This run uses the ASAP7 PDK with modified .lib files. The gates' delay, capacitance and power values were changed, so the results differ from those of the original ASAP7. The other PDK files (.lef, .gds, wire RC) are unchanged.

$ cat src/rtl/sha_round_ctrl_if.sv
// Handshake and control bundle between the SHA round controller and its datapath/message source.
// The slave side is the controller; the master side drives start/sizing/message-valid.
interface sha_round_ctrl_if;
    logic       start;
    logic       hash_size;
    logic       first_block;
    logic       msg_valid;
    logic       msg_ready;
    logic       busy;
    logic [6:0] cnt;
    logic       hash_size_q;
    logic       load_en;
    logic       load_iv;
    logic       round_en;
    logic       wsched_en;
    logic       final_en;
    logic       done;

    // msg_valid/msg_ready: a message-word pair is consumed in any cycle where both are high;
    // msg_ready is only raised in ROUND while cnt < 16, so msg_valid elsewhere is ignored.
    modport slave (
        input  start, hash_size, first_block, msg_valid,
        output msg_ready, busy, cnt, hash_size_q, load_en, load_iv,
               round_en, wsched_en, final_en, done
    );

    modport master (
        output start, hash_size, first_block, msg_valid,
        input  msg_ready, busy, cnt, hash_size_q, load_en, load_iv,
               round_en, wsched_en, final_en, done
    );
endinterface

$ cat src/rtl/sha_round_ctrl.sv
// Round sequencer for a two-rounds-per-cycle SHA-256 / SHA-512 compression datapath.
// Walks IDLE -> LOAD -> ROUND (cnt 0..last step 2) -> FINAL -> DONE; state exposed on state_o.
module sha_round_ctrl (
    input  logic              clk,
    input  logic              resetn,
    sha_round_ctrl_if.slave   bus,
    output logic [2:0]        state_o
);

    typedef enum logic [2:0] {
        S_IDLE  = 3'd0,
        S_LOAD  = 3'd1,
        S_ROUND = 3'd2,
        S_FINAL = 3'd3,
        S_DONE  = 3'd4
    } state_t;

    state_t     state_q, state_d;
    logic [6:0] cnt_q, cnt_d;
    logic       hsize_q, hsize_d;
    logic       load_iv_q, load_iv_d;

    logic       round_en_w;
    logic       wsched_en_w;
    logic [6:0] last_w;

    assign last_w = hsize_q ? 7'd78 : 7'd62;

    always_ff @(posedge clk) begin
        if (!resetn) begin
            state_q   <= S_IDLE;
            cnt_q     <= 7'd0;
            hsize_q   <= 1'b0;
            load_iv_q <= 1'b0;
        end else begin
            state_q   <= state_d;
            cnt_q     <= cnt_d;
            hsize_q   <= hsize_d;
            load_iv_q <= load_iv_d;
        end
    end

    always_comb begin
        state_d   = state_q;
        cnt_d     = cnt_q;
        hsize_d   = hsize_q;
        load_iv_d = load_iv_q;
        case (state_q)
            S_IDLE: begin
                if (bus.start) begin
                    state_d   = S_LOAD;
                    hsize_d   = bus.hash_size;
                    load_iv_d = bus.first_block;
                end
            end
            S_LOAD: begin
                cnt_d   = 7'd0;
                state_d = S_ROUND;
            end
            S_ROUND: begin
                // cnt parks at last so the ROMs keep a stable index through FINAL/DONE
                if (round_en_w) begin
                    if (cnt_q == last_w) state_d = S_FINAL;
                    else                 cnt_d   = cnt_q + 7'd2;
                end
            end
            S_FINAL: state_d = S_DONE;
            S_DONE:  state_d = S_IDLE;
            default: state_d = S_IDLE;
        endcase
    end

    always_comb begin
        wsched_en_w   = 1'b0;
        round_en_w    = 1'b0;
        bus.msg_ready = 1'b0;
        bus.load_en   = 1'b0;
        bus.final_en  = 1'b0;
        bus.done      = 1'b0;
        case (state_q)
            S_LOAD:  bus.load_en = 1'b1;
            S_ROUND: begin
                wsched_en_w   = (cnt_q >= 7'd16);
                round_en_w    = wsched_en_w | bus.msg_valid;
                bus.msg_ready = round_en_w & ~wsched_en_w;
            end
            S_FINAL: bus.final_en = 1'b1;
            S_DONE:  bus.done     = 1'b1;
            default: ;
        endcase
    end

    assign bus.busy        = (state_q != S_IDLE);
    assign bus.cnt         = cnt_q;
    assign bus.hash_size_q = hsize_q;
    assign bus.load_iv     = load_iv_q;
    assign bus.round_en    = round_en_w;
    assign bus.wsched_en   = wsched_en_w;
    assign state_o         = state_q;

endmodule

$ cat src/flat_wrapper.sv
// flat-port wrapper written by rule: the top's interface ports become plain ports
module sha_round_ctrl_flat 
  (clk, resetn, state_o, bus_start, bus_hash_size, bus_first_block, bus_msg_valid, bus_msg_ready, bus_busy, bus_cnt, bus_hash_size_q, bus_load_en, bus_load_iv, bus_round_en, bus_wsched_en, bus_final_en, bus_done);
  sha_round_ctrl_if bus_i ();
  input  logic clk;
  input  logic resetn;
  output logic [2:0] state_o;
  input wire logic [$bits(bus_i.start)-1:0] bus_start;
  input wire logic [$bits(bus_i.hash_size)-1:0] bus_hash_size;
  input wire logic [$bits(bus_i.first_block)-1:0] bus_first_block;
  input wire logic [$bits(bus_i.msg_valid)-1:0] bus_msg_valid;
  output wire logic [$bits(bus_i.msg_ready)-1:0] bus_msg_ready;
  output wire logic [$bits(bus_i.busy)-1:0] bus_busy;
  output wire logic [$bits(bus_i.cnt)-1:0] bus_cnt;
  output wire logic [$bits(bus_i.hash_size_q)-1:0] bus_hash_size_q;
  output wire logic [$bits(bus_i.load_en)-1:0] bus_load_en;
  output wire logic [$bits(bus_i.load_iv)-1:0] bus_load_iv;
  output wire logic [$bits(bus_i.round_en)-1:0] bus_round_en;
  output wire logic [$bits(bus_i.wsched_en)-1:0] bus_wsched_en;
  output wire logic [$bits(bus_i.final_en)-1:0] bus_final_en;
  output wire logic [$bits(bus_i.done)-1:0] bus_done;
  assign bus_i.start = bus_start;
  assign bus_i.hash_size = bus_hash_size;
  assign bus_i.first_block = bus_first_block;
  assign bus_i.msg_valid = bus_msg_valid;
  assign bus_msg_ready = bus_i.msg_ready;
  assign bus_busy = bus_i.busy;
  assign bus_cnt = bus_i.cnt;
  assign bus_hash_size_q = bus_i.hash_size_q;
  assign bus_load_en = bus_i.load_en;
  assign bus_load_iv = bus_i.load_iv;
  assign bus_round_en = bus_i.round_en;
  assign bus_wsched_en = bus_i.wsched_en;
  assign bus_final_en = bus_i.final_en;
  assign bus_done = bus_i.done;
  sha_round_ctrl u_core (.clk(clk), .resetn(resetn), .bus(bus_i), .state_o(state_o));
endmodule
$ cat config.mk
export PLATFORM = asap7
export DESIGN_NAME = sha_round_ctrl_flat
export DESIGN_NICKNAME = d
export VERILOG_FILES = /design/src/rtl/sha_round_ctrl_if.sv /design/src/rtl/sha_round_ctrl.sv /design/src/flat_wrapper.sv
export SDC_FILE = /design/constraint.sdc
export NUM_CORES = 1
export LEC_CHECK = 0
export ABC_AREA = 1
export ABC_CLOCK_PERIOD_IN_PS = 390
export BUFFER_PORTS_ARGS = -buffer_cell BUFx2_ASAP7_75t_R
export CAP_MARGIN = 30
export CORE_MARGIN = 2
export CORE_UTILIZATION = 52
export CORNER = WC
export CTS_CLUSTER_DIAMETER = 15
export DETAILED_ROUTE_END_ITERATION = 8
export PLACE_DENSITY = 0.8
export REMOVE_ABC_BUFFERS = 1
export SETUP_SLACK_MARGIN = 5.0
export SYNTH_ARGS = -nofsm -noshare
export SYNTH_HDL_FRONTEND = slang
export SYNTH_SLANG_ARGS = --single-unit
export WC_NLDM_LIB_FILES = /design/modified/asap7sc7p5t_AO_RVT_SS_nldm_211120.lib /design/modified/asap7sc7p5t_INVBUF_RVT_SS_nldm_220122.lib /design/modified/asap7sc7p5t_OA_RVT_SS_nldm_211120.lib /design/modified/asap7sc7p5t_SIMPLE_RVT_SS_nldm_211120.lib /design/modified/asap7sc7p5t_SEQ_RVT_SS_nldm_220123.lib
$ cat constraint.sdc
# times in ps, capacitances in fF
create_clock -name clk -period 390 [get_ports clk]
set_input_delay 97.5 -clock clk [delete_from_list [all_inputs] [get_ports clk]]
set_output_delay 97.5 -clock clk [all_outputs]
set_load 3 [all_outputs]
$ cat asap7_excerpts/config.mk
# From asap7/config.mk (excerpt)
# The design's config.mk overrides what is set with ?=.
export DONT_USE_CELLS          = *x1p*_ASAP7* *xp*_ASAP7*
export DONT_USE_CELLS          += SDF* ICG*
export IO_PLACER_H             ?= M4
export IO_PLACER_V             ?= M5
export PLACE_DENSITY ?= 0.60
export MIN_ROUTING_LAYER       ?= M2
export MIN_CLK_ROUTING_LAYER   ?= M4
export MAX_ROUTING_LAYER       ?= M7
$ cat asap7_excerpts/tech.lef
# From asap7/lef/asap7_tech_1x_201209.lef (excerpt)
LAYER M2
  TYPE ROUTING ;
  DIRECTION HORIZONTAL ;
  WIDTH 0.018 ;
  PITCH 0.045 0.036 ;
END M2
LAYER M3
  TYPE ROUTING ;
  DIRECTION VERTICAL ;
  PITCH 0.036 ;
  WIDTH 0.018 ;
END M3
LAYER M4
  TYPE ROUTING ;
  DIRECTION HORIZONTAL ;
  PITCH 0.048 ;
  WIDTH 0.024 ;
END M4
LAYER M5
  TYPE ROUTING ;
  DIRECTION VERTICAL ;
  PITCH 0.048 ;
  WIDTH 0.024 ;
END M5
LAYER M6
  TYPE ROUTING ;
  DIRECTION HORIZONTAL ;
  PITCH 0.064 ;
  WIDTH 0.032 ;
END M6
LAYER M7
  TYPE ROUTING ;
  DIRECTION VERTICAL ;
  PITCH 0.064 ;
  WIDTH 0.032 ;
  TYPE ROUTING ;
  DIRECTION VERTICAL ;
END M7
# From asap7/lef/asap7sc7p5t_28_R_1x_220121a.lef (excerpt)
SITE asap7sc7p5t
  CLASS CORE ;
  SIZE 0.054 BY 0.270 ;
END asap7sc7p5t
$ cat asap7_excerpts/setRC.tcl
# From asap7/setRC.tcl (excerpt)
# Resistance in kohm and capacitance in fF, per um of wire. Final timing uses extracted values instead.
set_layer_rc -layer M2 -resistance 4.62311E-02 -capacitance 1.84542E-01
set_layer_rc -layer M3 -resistance 3.63251E-02 -capacitance 1.53955E-01
set_layer_rc -layer M4 -resistance 2.03083E-02 -capacitance 1.89434E-01
set_layer_rc -layer M5 -resistance 1.93005E-02 -capacitance 1.71593E-01
set_layer_rc -layer M6 -resistance 1.18619E-02 -capacitance 1.76146E-01
set_layer_rc -layer M7 -resistance 1.25311E-02 -capacitance 1.47030E-01
set_wire_rc -signal -resistance 3.23151E-02 -capacitance 1.73323E-01
set_wire_rc -clock -resistance 5.13971E-02 -capacitance 1.44549E-01
$ cat asap7_excerpts/modified/cells.lib
/* modified .lib (not the original values) */
/* An excerpt, not the whole library; the values are the modified ones that the flow read. It holds,
   for a selection of cell families, the type with the most total area after synthesis (run 1). Some
   cells of the worst setup path after layout (run 1) are included. Delay tables are given for some
   arcs of that path, cut to the rows and columns near its slews and loads. Further tables are
   examples, with their first few index points only. All files have the units and conditions of the
   first. Other cells, attributes and tables are omitted. */
/* /design/modified/asap7sc7p5t_AO_RVT_SS_nldm_211120.lib (modified) */
library (asap7sc7p5t_AO_RVT_SS_nldm_211120) {
  delay_model : table_lookup;
  capacitive_load_unit (1,ff);
  leakage_power_unit : "1pW";
  time_unit : "1ps";
  voltage_unit : "1V";
  nom_voltage : 0.63;
  lu_table_template (delay_template_7x7_x1) {
    variable_1 : input_net_transition;
    variable_2 : total_output_net_capacitance;
  }
  power_lut_template (power_template_7x7_x1) {
    variable_1 : input_transition_time;
    variable_2 : total_output_net_capacitance;
  }
  cell (AOI21x1_ASAP7_75t_R) {
    area : 0.11664;
    leakage_power () {
      value : 3020.65;
    }
    pin (Y) {
      direction : output;
      function : "(!A1 * !B) + (!A2 * !B)";
      max_capacitance : 23.04;
      timing () {
        related_pin : "A1";
        timing_sense : negative_unate;
        timing_type : combinational;
        cell_rise (delay_template_7x7_x1) {
          index_1 ("5, 10, 20");
          index_2 ("0.36, 0.72");
          values ( \
            "8.67204, 10.4419", \
            "9.52805, 11.3108", \
            "11.148, 13.0179" \
          );
        }
      }
      internal_power () {
        related_pin : "B";
        when : "(!A1 * !A2)";
        rise_power (power_template_7x7_x1) {
          index_1 ("5, 10, 20");
          index_2 ("0.36, 0.72, 1.44");
          values ( \
            "0.288939, 0.292477, 0.295919", \
            "0.283959, 0.285836, 0.290706", \
            "0.278212, 0.28006, 0.282211" \
          );
        }
      }
    }
    pin (A1) {
      direction : input;
      capacitance : 1.07063;
    }
    pin (A2) {
      direction : input;
      capacitance : 0.920766;
    }
    pin (B) {
      direction : input;
      capacitance : 1.109;
    }
  }
}
/* /design/modified/asap7sc7p5t_INVBUF_RVT_SS_nldm_220122.lib (modified) */
library (asap7sc7p5t_INVBUF_RVT_SS_nldm_211120) {
  lu_table_template (delay_template_7x7_x1) {
    variable_1 : input_net_transition;
    variable_2 : total_output_net_capacitance;
  }
  cell (BUFx12f_ASAP7_75t_R) {
    area : 0.26244;
    leakage_power () {
      value : 11654.9;
    }
    pin (Y) {
      direction : output;
      function : "A";
      max_capacitance : 368.64;
    }
    pin (A) {
      direction : input;
      capacitance : 2.17579;
    }
  }
  cell (BUFx6f_ASAP7_75t_R) {
    area : 0.1458;
    pin (Y) {
      direction : output;
      function : "A";
      max_capacitance : 184.32;
      timing () {
        related_pin : "A";
        timing_sense : positive_unate;
        timing_type : combinational;
        cell_rise (delay_template_7x7_x1) {
          index_1 ("20, 40");
          index_2 ("2.88, 5.76, 11.52");
          values ( \
            "32.352, 37.0097, 45.2725", \
            "40.5223, 45.1504, 53.5323" \
          );
        }
      }
    }
    pin (A) {
      direction : input;
      capacitance : 1.11924;
    }
  }
  cell (INVx1_ASAP7_75t_R) {
    area : 0.04374;
    leakage_power () {
      value : 813.232;
    }
    pin (Y) {
      direction : output;
      function : "!A";
      max_capacitance : 46.08;
    }
    pin (A) {
      direction : input;
      capacitance : 0.44565;
    }
  }
  cell (INVx3_ASAP7_75t_R) {
    area : 0.0729;
    pin (Y) {
      direction : output;
      function : "!A";
      max_capacitance : 92.16;
      timing () {
        related_pin : "A";
        timing_sense : negative_unate;
        timing_type : combinational;
        cell_rise (delay_template_7x7_x1) {
          index_1 ("20, 40, 80, 160");
          index_2 ("1.44, 2.88");
          values ( \
            "8.85682, 11.5492", \
            "11.6719, 15.4137", \
            "15.2197, 20.4154", \
            "19.7298, 26.9439" \
          );
        }
      }
    }
    pin (A) {
      direction : input;
      capacitance : 1.26447;
    }
  }
}
/* /design/modified/asap7sc7p5t_OA_RVT_SS_nldm_211120.lib (modified) */
library (asap7sc7p5t_OA_RVT_SS_nldm_211120) {
  lu_table_template (delay_template_7x7_x1) {
    variable_1 : input_net_transition;
    variable_2 : total_output_net_capacitance;
  }
  cell (OA21x2_ASAP7_75t_R) {
    area : 0.10206;
    leakage_power () {
      value : 2944.9;
    }
    pin (Y) {
      direction : output;
      function : "(A1 * B) + (A2 * B)";
      max_capacitance : 92.16;
      timing () {
        related_pin : "A1";
        timing_sense : positive_unate;
        timing_type : combinational;
        cell_rise (delay_template_7x7_x1) {
          index_1 ("5, 10");
          index_2 ("1.44, 2.88");
          values ( \
            "30.1973, 35.9995", \
            "31.7284, 37.5386" \
          );
        }
      }
    }
    pin (A1) {
      direction : input;
      capacitance : 0.543785;
    }
    pin (A2) {
      direction : input;
      capacitance : 0.575499;
    }
    pin (B) {
      direction : input;
      capacitance : 0.563504;
    }
  }
}
/* /design/modified/asap7sc7p5t_SIMPLE_RVT_SS_nldm_211120.lib (modified) */
library (asap7sc7p5t_SIMPLE_RVT_SS_nldm_211120) {
  lu_table_template (delay_template_7x7_x1) {
    variable_1 : input_net_transition;
    variable_2 : total_output_net_capacitance;
  }
  power_lut_template (power_template_7x7_x1) {
    variable_1 : input_transition_time;
    variable_2 : total_output_net_capacitance;
  }
  cell (AND3x1_ASAP7_75t_R) {
    area : 0.08748;
    leakage_power () {
      value : 1779.2;
    }
    pin (Y) {
      direction : output;
      function : "(A * B * C)";
      max_capacitance : 46.08;
      timing () {
        related_pin : "B";
        timing_sense : positive_unate;
        timing_type : combinational;
        cell_rise (delay_template_7x7_x1) {
          index_1 ("20, 40");
          index_2 ("0.72, 1.44");
          values ( \
            "26.9002, 31.13", \
            "30.297, 34.5038" \
          );
        }
      }
      internal_power () {
        related_pin : "C";
        rise_power (power_template_7x7_x1) {
          index_1 ("5, 10, 20");
          index_2 ("0.72, 1.44");
          values ( \
            "0.10581, 0.109742", \
            "0.103285, 0.107129", \
            "0.0997674, 0.103369" \
          );
        }
      }
    }
    pin (A) {
      direction : input;
      capacitance : 0.493801;
    }
    pin (B) {
      direction : input;
      capacitance : 0.46002;
    }
    pin (C) {
      direction : input;
      capacitance : 0.459309;
    }
  }
  cell (AND3x4_ASAP7_75t_R) {
    area : 0.20412;
    pin (Y) {
      direction : output;
      function : "(A * B * C)";
      max_capacitance : 184.32;
      timing () {
        related_pin : "C";
        timing_sense : positive_unate;
        timing_type : combinational;
        cell_rise (delay_template_7x7_x1) {
          index_1 ("10, 20");
          index_2 ("2.88, 5.76, 11.52");
          values ( \
            "30.0256, 34.7589, 42.674", \
            "31.8188, 36.5429, 44.4684" \
          );
        }
      }
    }
    pin (A) {
      direction : input;
      capacitance : 0.836686;
    }
    pin (B) {
      direction : input;
      capacitance : 0.798876;
    }
    pin (C) {
      direction : input;
      capacitance : 0.827551;
    }
  }
  cell (NAND2x1_ASAP7_75t_R) {
    area : 0.08748;
    leakage_power () {
      value : 1223.88;
    }
    pin (Y) {
      direction : output;
      function : "(!A) + (!B)";
      max_capacitance : 46.08;
      timing () {
        related_pin : "A";
        timing_sense : negative_unate;
        timing_type : combinational;
        cell_rise (delay_template_7x7_x1) {
          index_1 ("5, 10, 20");
          index_2 ("0.72, 1.44");
          values ( \
            "17.0587, 22.4678", \
            "18.9325, 24.388", \
            "22.9641, 28.3865" \
          );
        }
      }
    }
    pin (A) {
      direction : input;
      capacitance : 0.961895;
    }
    pin (B) {
      direction : input;
      capacitance : 0.961422;
    }
  }
  cell (NOR2x1_ASAP7_75t_R) {
    area : 0.08748;
    leakage_power () {
      value : 1217.28;
    }
    pin (Y) {
      direction : output;
      function : "(!A * !B)";
      max_capacitance : 46.08;
      timing () {
        related_pin : "A";
        timing_sense : negative_unate;
        timing_type : combinational;
        cell_rise (delay_template_7x7_x1) {
          index_1 ("5, 10, 20");
          index_2 ("0.72, 1.44, 2.88");
          values ( \
            "12.9686, 17.2932, 25.848", \
            "14.4864, 18.8431, 27.433", \
            "17.114, 21.5033, 30.1455" \
          );
        }
      }
    }
    pin (A) {
      direction : input;
      capacitance : 0.836782;
    }
    pin (B) {
      direction : input;
      capacitance : 0.850532;
    }
  }
  cell (TIELOx1_ASAP7_75t_R) {
    area : 0.04374;
    leakage_power () {
      value : 3.50364;
    }
    pin (L) {
      direction : output;
      function : "0";
    }
  }
}
/* /design/modified/asap7sc7p5t_SEQ_RVT_SS_nldm_220123.lib (modified) */
library (asap7sc7p5t_SEQ_RVT_SS_nldm_220123) {
  lu_table_template (delay_template_7x7) {
    variable_1 : input_net_transition;
    variable_2 : total_output_net_capacitance;
  }
  power_lut_template (passive_power_template_7x1) {
    variable_1 : input_transition_time;
  }
  cell (DFFHQNx1_ASAP7_75t_R) {
    area : 0.2916;
    leakage_power () {
      value : 4816.81;
    }
    pin (QN) {
      direction : output;
      function : "IQN";
      max_capacitance : 46.08;
      timing () {
        related_pin : "CLK";
        timing_sense : non_unate;
        timing_type : rising_edge;
        cell_fall (delay_template_7x7) {
          index_1 ("10, 20, 40");
          index_2 ("1.44, 2.88, 5.76");
          values ( \
            "69.5729, 81.093, 97.8525", \
            "72.7574, 84.2692, 101.035", \
            "78.7657, 90.2801, 107.049" \
          );
        }
      }
    }
    pin (CLK) {
      direction : input;
      capacitance : 0.379642;
      internal_power () {
        when : "(!D * !QN)";
        fall_power (passive_power_template_7x1) {
          index_1 ("5, 10, 20");
          values ( \
            "0.446789, 0.444707, 0.440651" \
          );
        }
      }
    }
    pin (D) {
      direction : input;
      capacitance : 0.446017;
    }
    ff (IQN,IQNN) {
      clocked_on : "CLK";
      next_state : "!D";
    }
  }
}
The following results are with the modified .lib, not the original.
# Use of the excerpt's cells after synthesis (run 1)

Instances and area:

| library cell                  | count | total area (sq um) |
|---|---|---|
| DFFHQNx1                      | 11    | 3.208 |
| AOI21x1                       | 10    | 1.166 |
| AND3x1                        | 11    | 0.962 |
| INVx1                         | 20    | 0.875 |
| NOR2x1                        | 7     | 0.612 |
| OA21x2                        | 5     | 0.510 |
| AND3x4                        | 2     | 0.408 |
| BUFx12f                       | 1     | 0.262 |
| NAND2x1                       | 3     | 0.262 |
| BUFx6f                        | 1     | 0.146 |
| INVx3                         | 2     | 0.146 |
| TIELOx1                       | 1     | 0.044 |
| types not in the excerpt (13) | 30    | 3.280 |
| all cells                     | 104   | 11.883 |

# Cell delays on the worst setup path of the routed design (run 1)

With extracted wires. A load is pins plus wire; the timer also models wire resistance, so a delay can differ from the table's value at that load.

Path type: register to output
Launch clock arrival: 73.3 ps

Arc by arc:

| library cell | pins      | transitions  | wire delay to the input (ps) | input slew (ps) | output load (fF) | arc delay (ps) |
|---|---|---|---|---|---|---|
| DFFHQNx1     | CLK to QN | rise to fall | 0.0                          | 35.2            | 3.24             | 90.8 |
| INVx3        | A to Y    | fall to rise | 0.3                          | 52.0            | 2.14             | 14.7 |
| AND3x4       | C to Y    | rise to rise | 0.2                          | 17.5            | 4.96             | 34.5 |
| AND3x1       | B to Y    | rise to rise | 0.6                          | 22.6            | 1.39             | 31.2 |
| BUFx6f       | A to Y    | rise to rise | 0.1                          | 21.2            | 3.28             | 33.4 |

Arrival: 279.6 ps
Required time: 292.5 ps
Path slack: 12.9 ps

The following results are with the modified .lib, not the original.
==> results of run 1 <==
## critical path, stage by stage (launching register included)
cell and delay, ps:
DFFHQNx1 91, INVx3 15, AND3x4 35, AND3x1 31, BUFx6f 33
## cells in the mapped netlist (all sizes together) (2+ instances only)
library cell	n
AND2	9
AND3	13
AO21	5
AOI21	10
AOI211	4
BUF	5
DFFHQN	11
INV	27
NAND2	3
NOR2	8
OA21	5
OAI21	2
## sequential cells by signal, summed over array words and instances, names as in the netlist
register and flops:
u_core.state_o 3, u_core.bus.load_iv 1, u_core.bus.hash_size_q 1, u_core.bus.cnt 6
## placed cells by master, fill, tap and decap left out, types with 2 or more instances in the layout
cell      instances
NOR2x2            2
AND3x1           10
INVx2             2
DFFHQNx1         11
AND3x4            2
INVx1            21
NOR2x1            6
AND2x2            6
OA21x2            5
BUFx2            31
AOI211x1          4
AO21x1            5
INVx3             2
NAND2x1           3
BUFx6f            4
INVx6             2
OAI21x1           2
AND2x4            3
AOI21x1          10
BUFx3             2
## layout make-up
| class | count | area [um^2] | share of cell area |
|---|---|---|---|
| Tap cell | 34 | 0.991 | 0.0645 |
| Timing Repair Buffer | 34 | 2.80 | 0.182 |
| Clock buffer | 3 | 0.219 | 0.0142 |
| Tie cell | 1 | 0.0437 | 0.00284 |
| Multi-Input combinational cell | 60 | 6.62 | 0.430 |
| Sequential cell | 11 | 3.21 | 0.209 |
| Inverter | 27 | 1.46 | 0.0948 |
| Clock inverter | 1 | 0.0437 | 0.00284 |
## metal layers
layer | up-vias | track usage | share of wire
M7 | - | 0 | 0
M6 | 0 | 0 | 0
M5 | 0 | 0.0166 | 0.038
M4 | 15 | 0.0222 | 0.11
M3 | 41 | 0.0732 | 0.46
M2 | 444 | 0.0718 | 0.39
M1 | 388 | - | -
## worst paths after layout
kind                              startpoint                               to  cells past startpoint
max           u_core.state_o[1]$_SDFFE_PN0P_                    bus_msg_ready                      4
min                                   resetn   u_core.state_o[0]$_SDFFE_PN0P_                      2
max reg2reg   u_core.bus.cnt[4]$_SDFFE_PN0P_   u_core.bus.cnt[6]$_SDFFE_PN0P_                      8
min reg2reg  u_core.bus.load_iv$_SDFFE_PN0P_  u_core.bus.load_iv$_SDFFE_PN0P_                      2
## power breakdown
group          switching (mW)  total [mW]  internal (mW)
Sequential            0.00268      0.0329         0.0302
Clock                 0.00793      0.0158        0.00787
Combinational          0.0214      0.0464         0.0248
Total                  0.0320      0.0952         0.0629
## cells by family (layout without fill, tap and decap cells)
group | after synthesis | in the layout | share of synthesized area
AOI/OAI and AO/OA | 27 | 27 | 0.269
and+or+nand+nor | 33 | 33 | 0.282
other | 1 | 1 | 0.00368
DFF | 11 | 11 | 0.270
buffers and inverters | 32 | 65 | 0.175
## repair_timing
item                                    in CTS  in global routing
resized for setup                            5                  6
endpoints found under the setup margin       4                  3
setup buffers                                3                  8
gates cloned                                 0                  0
pin swaps                                    0                  2
==> impl_metrics.csv, run 1 <==
group,metric,value,unit
run_status,run_status,"completed",
logic_synthesis,synth-seq-cells,11,
sta,finalHoldViolCount,0,
logic_synthesis,syn_inst,104,
logic_synthesis,synth_area_leader_cell,"DFFHQNx1",
sta,worst_pin_slew,97.9,ps
place,place_ws,49.5,ps
floorplanning,die_h,8.78,um
clock_tree,clk_pin_slew,35,ps
logic_synthesis,synth_area,11.9,um^2
layout,final_nets,144,
layout,fin_area,15.4,um^2
logic_synthesis,async_flop_share,0,
clock_tree,root_buffer,"BUFx2",
sta,setup_violations,0,
clock_tree,cts_tree,"done",
critical_path,crit_type,"reg -> out",
floorplanning,core-area,21.6,um^2
logic_synthesis,synth-seq-area-share,0.270,
layout,num_antenna_cells,0,
clock_tree,holdBufCountCts,0,
sta,rsz0062_at_grt,"yes",
power,powerDensity,6190,nW/um^2
sta,relSlewSlack,0.694,
critical_path,required,293,ps
floorplanning,boundaryPins,25,
job,drv_cap,0,
routing,wl_m3,109,um
routing,wl,236,um
critical_path,rrSetupSlack,48,ps
routing,dr_wl_m4,25,um
power,p_leak,280,nW
power,ir_worst_vdd,2070,uV
routing,avgRoutedWirePerCell,1.38,um
global_routing,grt_pass1_wl,369,um
logic_synthesis,avgSynthCellArea,0.114,um^2
floorplanning,rows,17,
place,place.gp.congestion,0.540,
clock_tree,clock_sinks,11,
place,post-dp-hpwl,193,um
sta,fmax,2650,MHz
floorplanning,fp.dieW,8.78,um
sta,timing.hold.ws,59.6,ps
sta,fin_ws,12.9,ps
logic_synthesis,synth_flop_cell,"DFFHQNx1",
logic_synthesis,yosysTopAreaCellShare,0.270,
routing,drtIter0Drc,3,
routing,via_count,888,
routing,antenna_left,0,
hold_path,min_path_type,"in -> reg",
layout,area_growth,29.4,%
routing,drc,0,
sta,setup_tns,0,ps
clock_tree,clk_latency,74,ps
global_routing,grt_usage,0.0376,
critical_path,arrival,280,ps
clock_tree,htree_num_levels,1,
routing,dr.pass1.iters,2,
sta,post-route-period-util,0.967,
layout,drive_gt1_frac,0.460,
clock_tree,clockBufferDepth,2,
place,placedCellCount,156,
floorplanning,die_area,77.1,um^2
layout,stdcell_count,171,
global_routing,grt_overflow_total,0,
logic_synthesis,synth_area_leaders,"DFFHQNx1 27%, AOI21x1 9.8%, AND3x1 8.1%",
critical_path,cp-end-kind,"primary output",
critical_path,cp-start-kind,"flip-flop",
layout,fin_util,0.713,
routing,viasPerCell,5.19,
sta,report.final.slew_viol_count,0,
routing,wl_m2,92,um
power,total_power,0.0952,mW
sta,skew,4.56,ps
logic_synthesis,synth.distinct_cells,25,
global_routing,grt_pass1_vias,841,
critical_path,path_max_fanout,5,
layout,nFillCells,130,
logic_synthesis,ys_warn_count,1,
clock_tree,cts_inserted_buffers,3,
place,place_area,13.9,um^2
sta,min_period,377,ps
floorplanning,initial_core_util,0.551,
global_routing,grt_max_degree,8,
place,port_buffers,23,
Note: power is estimated with default switching activity, not from simulation.
==> run 2, diff against run 1 <==
CORE_MARGIN = 1   (was 2)
The following results are with the modified .lib, not the original.
==> run 2 against run 1 <==
Via count grew 0.11%. Register-to-register slack lost 8 ps. Routed wire length shrank 12%. Clock-buffer cell count is the same. Cell count shrank 4.1%. Combinational power grew 2%. Non-clock buffer count shrank 7. Clock power is essentially flat. Clock skew grew 1.5 ps. Utilization shrank 2.0 points. Die area shrank 40%. Critical endpoint is now bus_done. Highest routed layer unchanged.
==> impl_metrics.csv, run 2 (synthesis gave the netlist of run 1 again) <==
group,metric,value,unit
run_status,run_status,"completed",
routing,avgRoutedWirePerCell,1.27,um
routing,wl,208,um
layout,drive_gt1_frac,0.454,
clock_tree,clk_pin_slew,35,ps
global_routing,grt_usage,0.0643,
job,drv_cap,0,
global_routing,grt_pass1_vias,858,
layout,final_common_cell,"BUFx2",
floorplanning,boundaryPins,25,
sta,skew,6.02,ps
routing,antenna_left,0,
global_routing,grt_overflow_total,0,
sta,fmax,2640,MHz
critical_path,crit_type,"reg -> out",
routing,dr_wl_m4,28,um
critical_path,arrival,281,ps
critical_path,cp-end-kind,"primary output",
clock_tree,cts_tree,"done",
critical_path,required,293,ps
routing,wl_m2,72,um
critical_path,cp-start-kind,"flip-flop",
floorplanning,die_area,46.0,um^2
clock_tree,clockBufferDepth,2,
sta,relSlewSlack,0.706,
floorplanning,initial_core_util,0.545,
hold_path,min_path_type,"in -> reg",
sta,rsz0062_at_grt,"yes",
place,port_buffers,23,
layout,largest_reg_flops,6,
sta,min_period,379,ps
layout,stdcell_count,164,
clock_tree,holdBufCountCts,0,
routing,drc,0,
sta,worst_pin_slew,94.2,ps
place,post-dp-hpwl,163,um
routing,dr.pass1.iters,2,
clock_tree,clock_sinks,11,
critical_path,path_max_fanout,4,
routing,drtIter0Drc,16,
floorplanning,fp.dieW,6.78,um
sta,finalHoldViolCount,0,
routing,viasPerCell,5.42,
floorplanning,die_h,6.78,um
routing,via_count,889,
power,powerDensity,6350,nW/um^2
place,placedCellCount,156,
sta,post-route-period-util,0.971,
routing,wl_m3,97,um
place,place_area,13.9,um^2
clock_tree,cts_inserted_buffers,3,
layout,final_cell_mix,"21 x BUFx2, 19 x INVx1, 11 x DFFHQNx1",
layout,final_nets,137,
clock_tree,htree_num_levels,1,
layout,num_antenna_cells,0,
critical_path,rrSetupSlack,40,ps
layout,area_growth,27.2,%
clock_tree,root_buffer,"BUFx2",
power,p_leak,279,nW
sta,report.final.slew_viol_count,0,
power,ir_worst_vdd,2700,uV
global_routing,grt_max_degree,8,
global_routing,grt_pass1_wl,356,um
clock_tree,clk_latency,75,ps
place,place.gp.congestion,0.515,
floorplanning,core-area,21.8,um^2
sta,setup_violations,0,
layout,fin_area,15.1,um^2
floorplanning,rows,17,
## run 2: changes by cell type in the layout (fill, tap and decap cells not counted), moves of 2 or more
cell | before | now
INVx1 | 21 | 19
AND3x1 | 10 | 8
BUFx2 | 31 | 21
INVx2 | 2 | 4
BUFx6f | 4 | 6
## run 2: critical path, cell delays in order, from the launching register on
cell and delay [ps]:
DFFHQNx1 87, BUFx3 51, INVx2 9, AND3x1 27
BUFx6f 33
## run 2: power breakdown
part	switching (mW)	internal, mW
clock	0.00813	0.00787
combinational	0.0211	0.0258
sequential	0.00259	0.0302
## run 2: per-layer routing
layer / vias up / part of all wire / GRT usage
M1: 374 / - / -
M2: 440 / 0.35 / 0.131
M6: 0 / 0 / 0
M5: 0 / 0.048 / 0.0256
M7: - / 0 / 0
M4: 13 / 0.13 / 0.0385
M3: 62 / 0.47 / 0.122
## run 2: layout make-up
type,count,area (um^2)
clock buffer,3,0.219
multi-input combinational,60,6.69
sequential,11,3.21
tap,34,0.991
inverter,27,1.47
fill,135,6.69
timing repair buffer,27,2.45
clock inverter,1,0.0437
tie,1,0.0437
## run 2: what timing repair did
item / CTS / global route
hold endpoints to repair: 0 / 0
endpoints found under the setup margin: 4 / 5
pin swaps: 0 / 2
gates resized for setup: 9 / 12
setup buffers: 4 / 0
## run 2: metrics by stage
stage	TNS (ps)	utilization	hold slack, ps	total power [mW]	worst slack [ps]
final	0	0.693	59.8	0.0960	11.3
after global routing	-1.83	0.693	58.1	0.0992	-1.83
after CTS	0	0.673	59.2	0.0929	4.66
after detailed placement	0	0.638	88.0	0.0744	52.7
after global placement	0	0.638	87.3	0.0742	56.2
after floorplan	0	-	92.3	0.0655	87.0
## run 2: path summary, 6_finish.rpt
check                                   from                               to  cells past startpoint
max           u_core.state_o[2]$_SDFFE_PN0P_                         bus_done                      4
min                                   resetn   u_core.state_o[0]$_SDFFE_PN0P_                      2
max reg2reg   u_core.bus.cnt[4]$_SDFFE_PN0P_   u_core.bus.cnt[6]$_SDFFE_PN0P_                      8
min reg2reg  u_core.bus.load_iv$_SDFFE_PN0P_  u_core.bus.load_iv$_SDFFE_PN0P_                      2
==> run 3, diff against run 2 <==
CTS_BUF_LIST = BUFx16f_ASAP7_75t_R   (was default)
The following results are with the modified .lib, not the original.
==> run 3 against run 2 <==
Routed wire length fell by 1.9%. Critical path depth fell by 1. Setup slack improved by 2.8 ps. Non-clock buffer count rose by 2. Combinational power fell by 11%. Largest cell class unchanged.
==> impl_metrics.csv, run 3 (synthesis gave the netlist of run 1 again) <==
group,metric,value,unit
layout,area_growth,29.8,%
clock_tree,root_buffer,"BUFx16f",
place,place.gp.congestion,0.515,
place,post-dp-hpwl,163,um
layout,final_nets,139,
routing,via_count,877,
sta,setup_tns,0,ps
layout,drive_gt1_frac,0.424,
critical_path,slowest_stage,"DFFHQNx1",
floorplanning,fp.dieW,6.78,um
clock_tree,clock_sinks,11,
routing,wl_m2,76,um
critical_path,cp_cell_sequence,"INVx1 > AND3x1 > BUFx2",
routing,dr.pass1.iters,2,
routing,viasPerCell,5.28,
run_status,run_status,"completed",
layout,largest_reg_flops,6,
routing,drtIter0Drc,9,
sta,finalHoldViolCount,0,
sta,skew,1.86,ps
floorplanning,core-area,21.8,um^2
global_routing,grt_pass1_wl,352,um
routing,avgRoutedWirePerCell,1.23,um
sta,worst_pin_slew,94.8,ps
critical_path,required,293,ps
clock_tree,cts_tree,"done",
power,ir_worst_vdd,8600,uV
routing,dr_wl_m4,22,um
clock_tree,cts_inserted_buffers,3,
critical_path,path_max_fanout,6,
power,powerDensity,8910,nW/um^2
sta,rsz0062_at_grt,"no",
global_routing,grt_overflow_total,0,
routing,wl_m3,95,um
layout,final_cell_mix,"28 x BUFx2, 21 x INVx1, 11 x AND3x1, 11 x DFFHQNx1, 10 x AOI21x1",
critical_path,crit_type,"reg -> out",
sta,setup_violations,0,
power,p_leak,277,nW
place,place_ws,52.7,ps
clock_tree,clockBufferDepth,2,
hold_path,min_path_type,"in -> reg",
job,drv_cap,0,
sta,min_period,376,ps
critical_path,critical-path-max-stage-delay,82,ps
floorplanning,die_h,6.78,um
sta,fin_ws,14.1,ps
global_routing,grt_pass1_vias,865,
critical_path,cp-start-kind,"flip-flop",
clock_tree,htree_num_levels,1,
place,port_buffers,23,
sta,relSlewSlack,0.704,
power,total_power,0.137,mW
floorplanning,initial_core_util,0.545,
sta,fmax,2660,MHz
global_routing,grt_usage,0.0632,
layout,fin_util,0.707,
layout,nFillCells,129,
layout,num_antenna_cells,0,
critical_path,cp-end-kind,"primary output",
global_routing,grt_max_degree,8,
sta,post-route-period-util,0.964,
layout,final_common_cell,"BUFx2",
clock_tree,clk_latency,61,ps
clock_tree,clk_pin_slew,14,ps
sta,report.final.slew_viol_count,0,
floorplanning,rows,17,
routing,wl,204,um
routing,drc,0,
critical_path,arrival,278,ps
critical_path,path_buf_inv,2,
sta,timing.hold.ws,78.1,ps
critical_path,cp_top_family,"buffers and inverters",
floorplanning,boundaryPins,25,
floorplanning,die_area,46.0,um^2
routing,antenna_left,0,
-- run 3: path summary, 6_finish.rpt --
path | startpoint | end | slack, ps | cells past startpoint
setup / recovery | u_core.state_o[0]$_SDFFE_PN0P_ | bus_load_en | 14 | 3
hold reg to reg | u_core.bus.load_iv$_SDFFE_PN0P_ | u_core.bus.load_iv$_SDFFE_PN0P_ | 89 | 2
setup reg to reg | u_core.bus.cnt[4]$_SDFFE_PN0P_ | u_core.bus.cnt[6]$_SDFFE_PN0P_ | 42 | 8
hold / removal | resetn | u_core.state_o[0]$_SDFFE_PN0P_ | 78 | 2
-- run 3: area by class of cell --
| type | count | area (um^2) | area share |
|---|---|---|---|
| multi-input combinational | 60 | 6.55 | 0.424 |
| sequential | 11 | 3.21 | 0.208 |
| timing repair buffer | 29 | 2.19 | 0.142 |
| inverter | 27 | 1.44 | 0.0936 |
| tap | 34 | 0.991 | 0.0643 |
| clock buffer | 3 | 0.962 | 0.0624 |
| clock inverter | 1 | 0.0437 | 0.00284 |
| tie | 1 | 0.0437 | 0.00284 |
-- run 3: worst reg2reg max path, stage delays in order, from the launching register on --
cell and delay, ps:
DFFHQNx1 93, BUFx2 56, NOR2x1 18, AND2x2 26, OAI21x1 48, AOI21x1 42, AND2x4 30, INVx2 6
AND2x4 17
-- run 3: through the flow --
| step | cells | instance area [um^2] |
|---|---|---|
| 2_1_floorplan | 99 | 11.2 |
| 3_3_place_gp | 156 | 13.9 |
| 3_5_place_dp | 156 | 13.9 |
| 4_1_cts | 163 | 15.2 |
| 5_1_grt | 166 | 15.4 |
| 6_report | 166 | 15.4 |
-- run 3: what timing repair did --
| action | 4_1_cts | 5_1_grt |
|---|---|---|
| setup endpoints to repair | 1 | 1 |
| hold buffers | 0 | 0 |
| hold endpoints to repair | 0 | 0 |
| resized for setup | 2 | 0 |
| setup buffers | 3 | 3 |
| gates cloned | 0 | 0 |
-- run 3: metal layers --
layer / part of all wire / GRT usage
M5: 0.044 / 0.0227
M2: 0.37 / 0.126
M3: 0.47 / 0.122
M7: 0 / 0
M6: 0 / 0
M4: 0.11 / 0.0395
-- run 3: report_power, final --
group	internal (mW)	leakage, nW	switching (mW)
logic	0.0212	210	0.0204
clock network	0.0508	22.3	0.0115
registers	0.0306	44.4	0.00251
total	0.103	277	0.0344
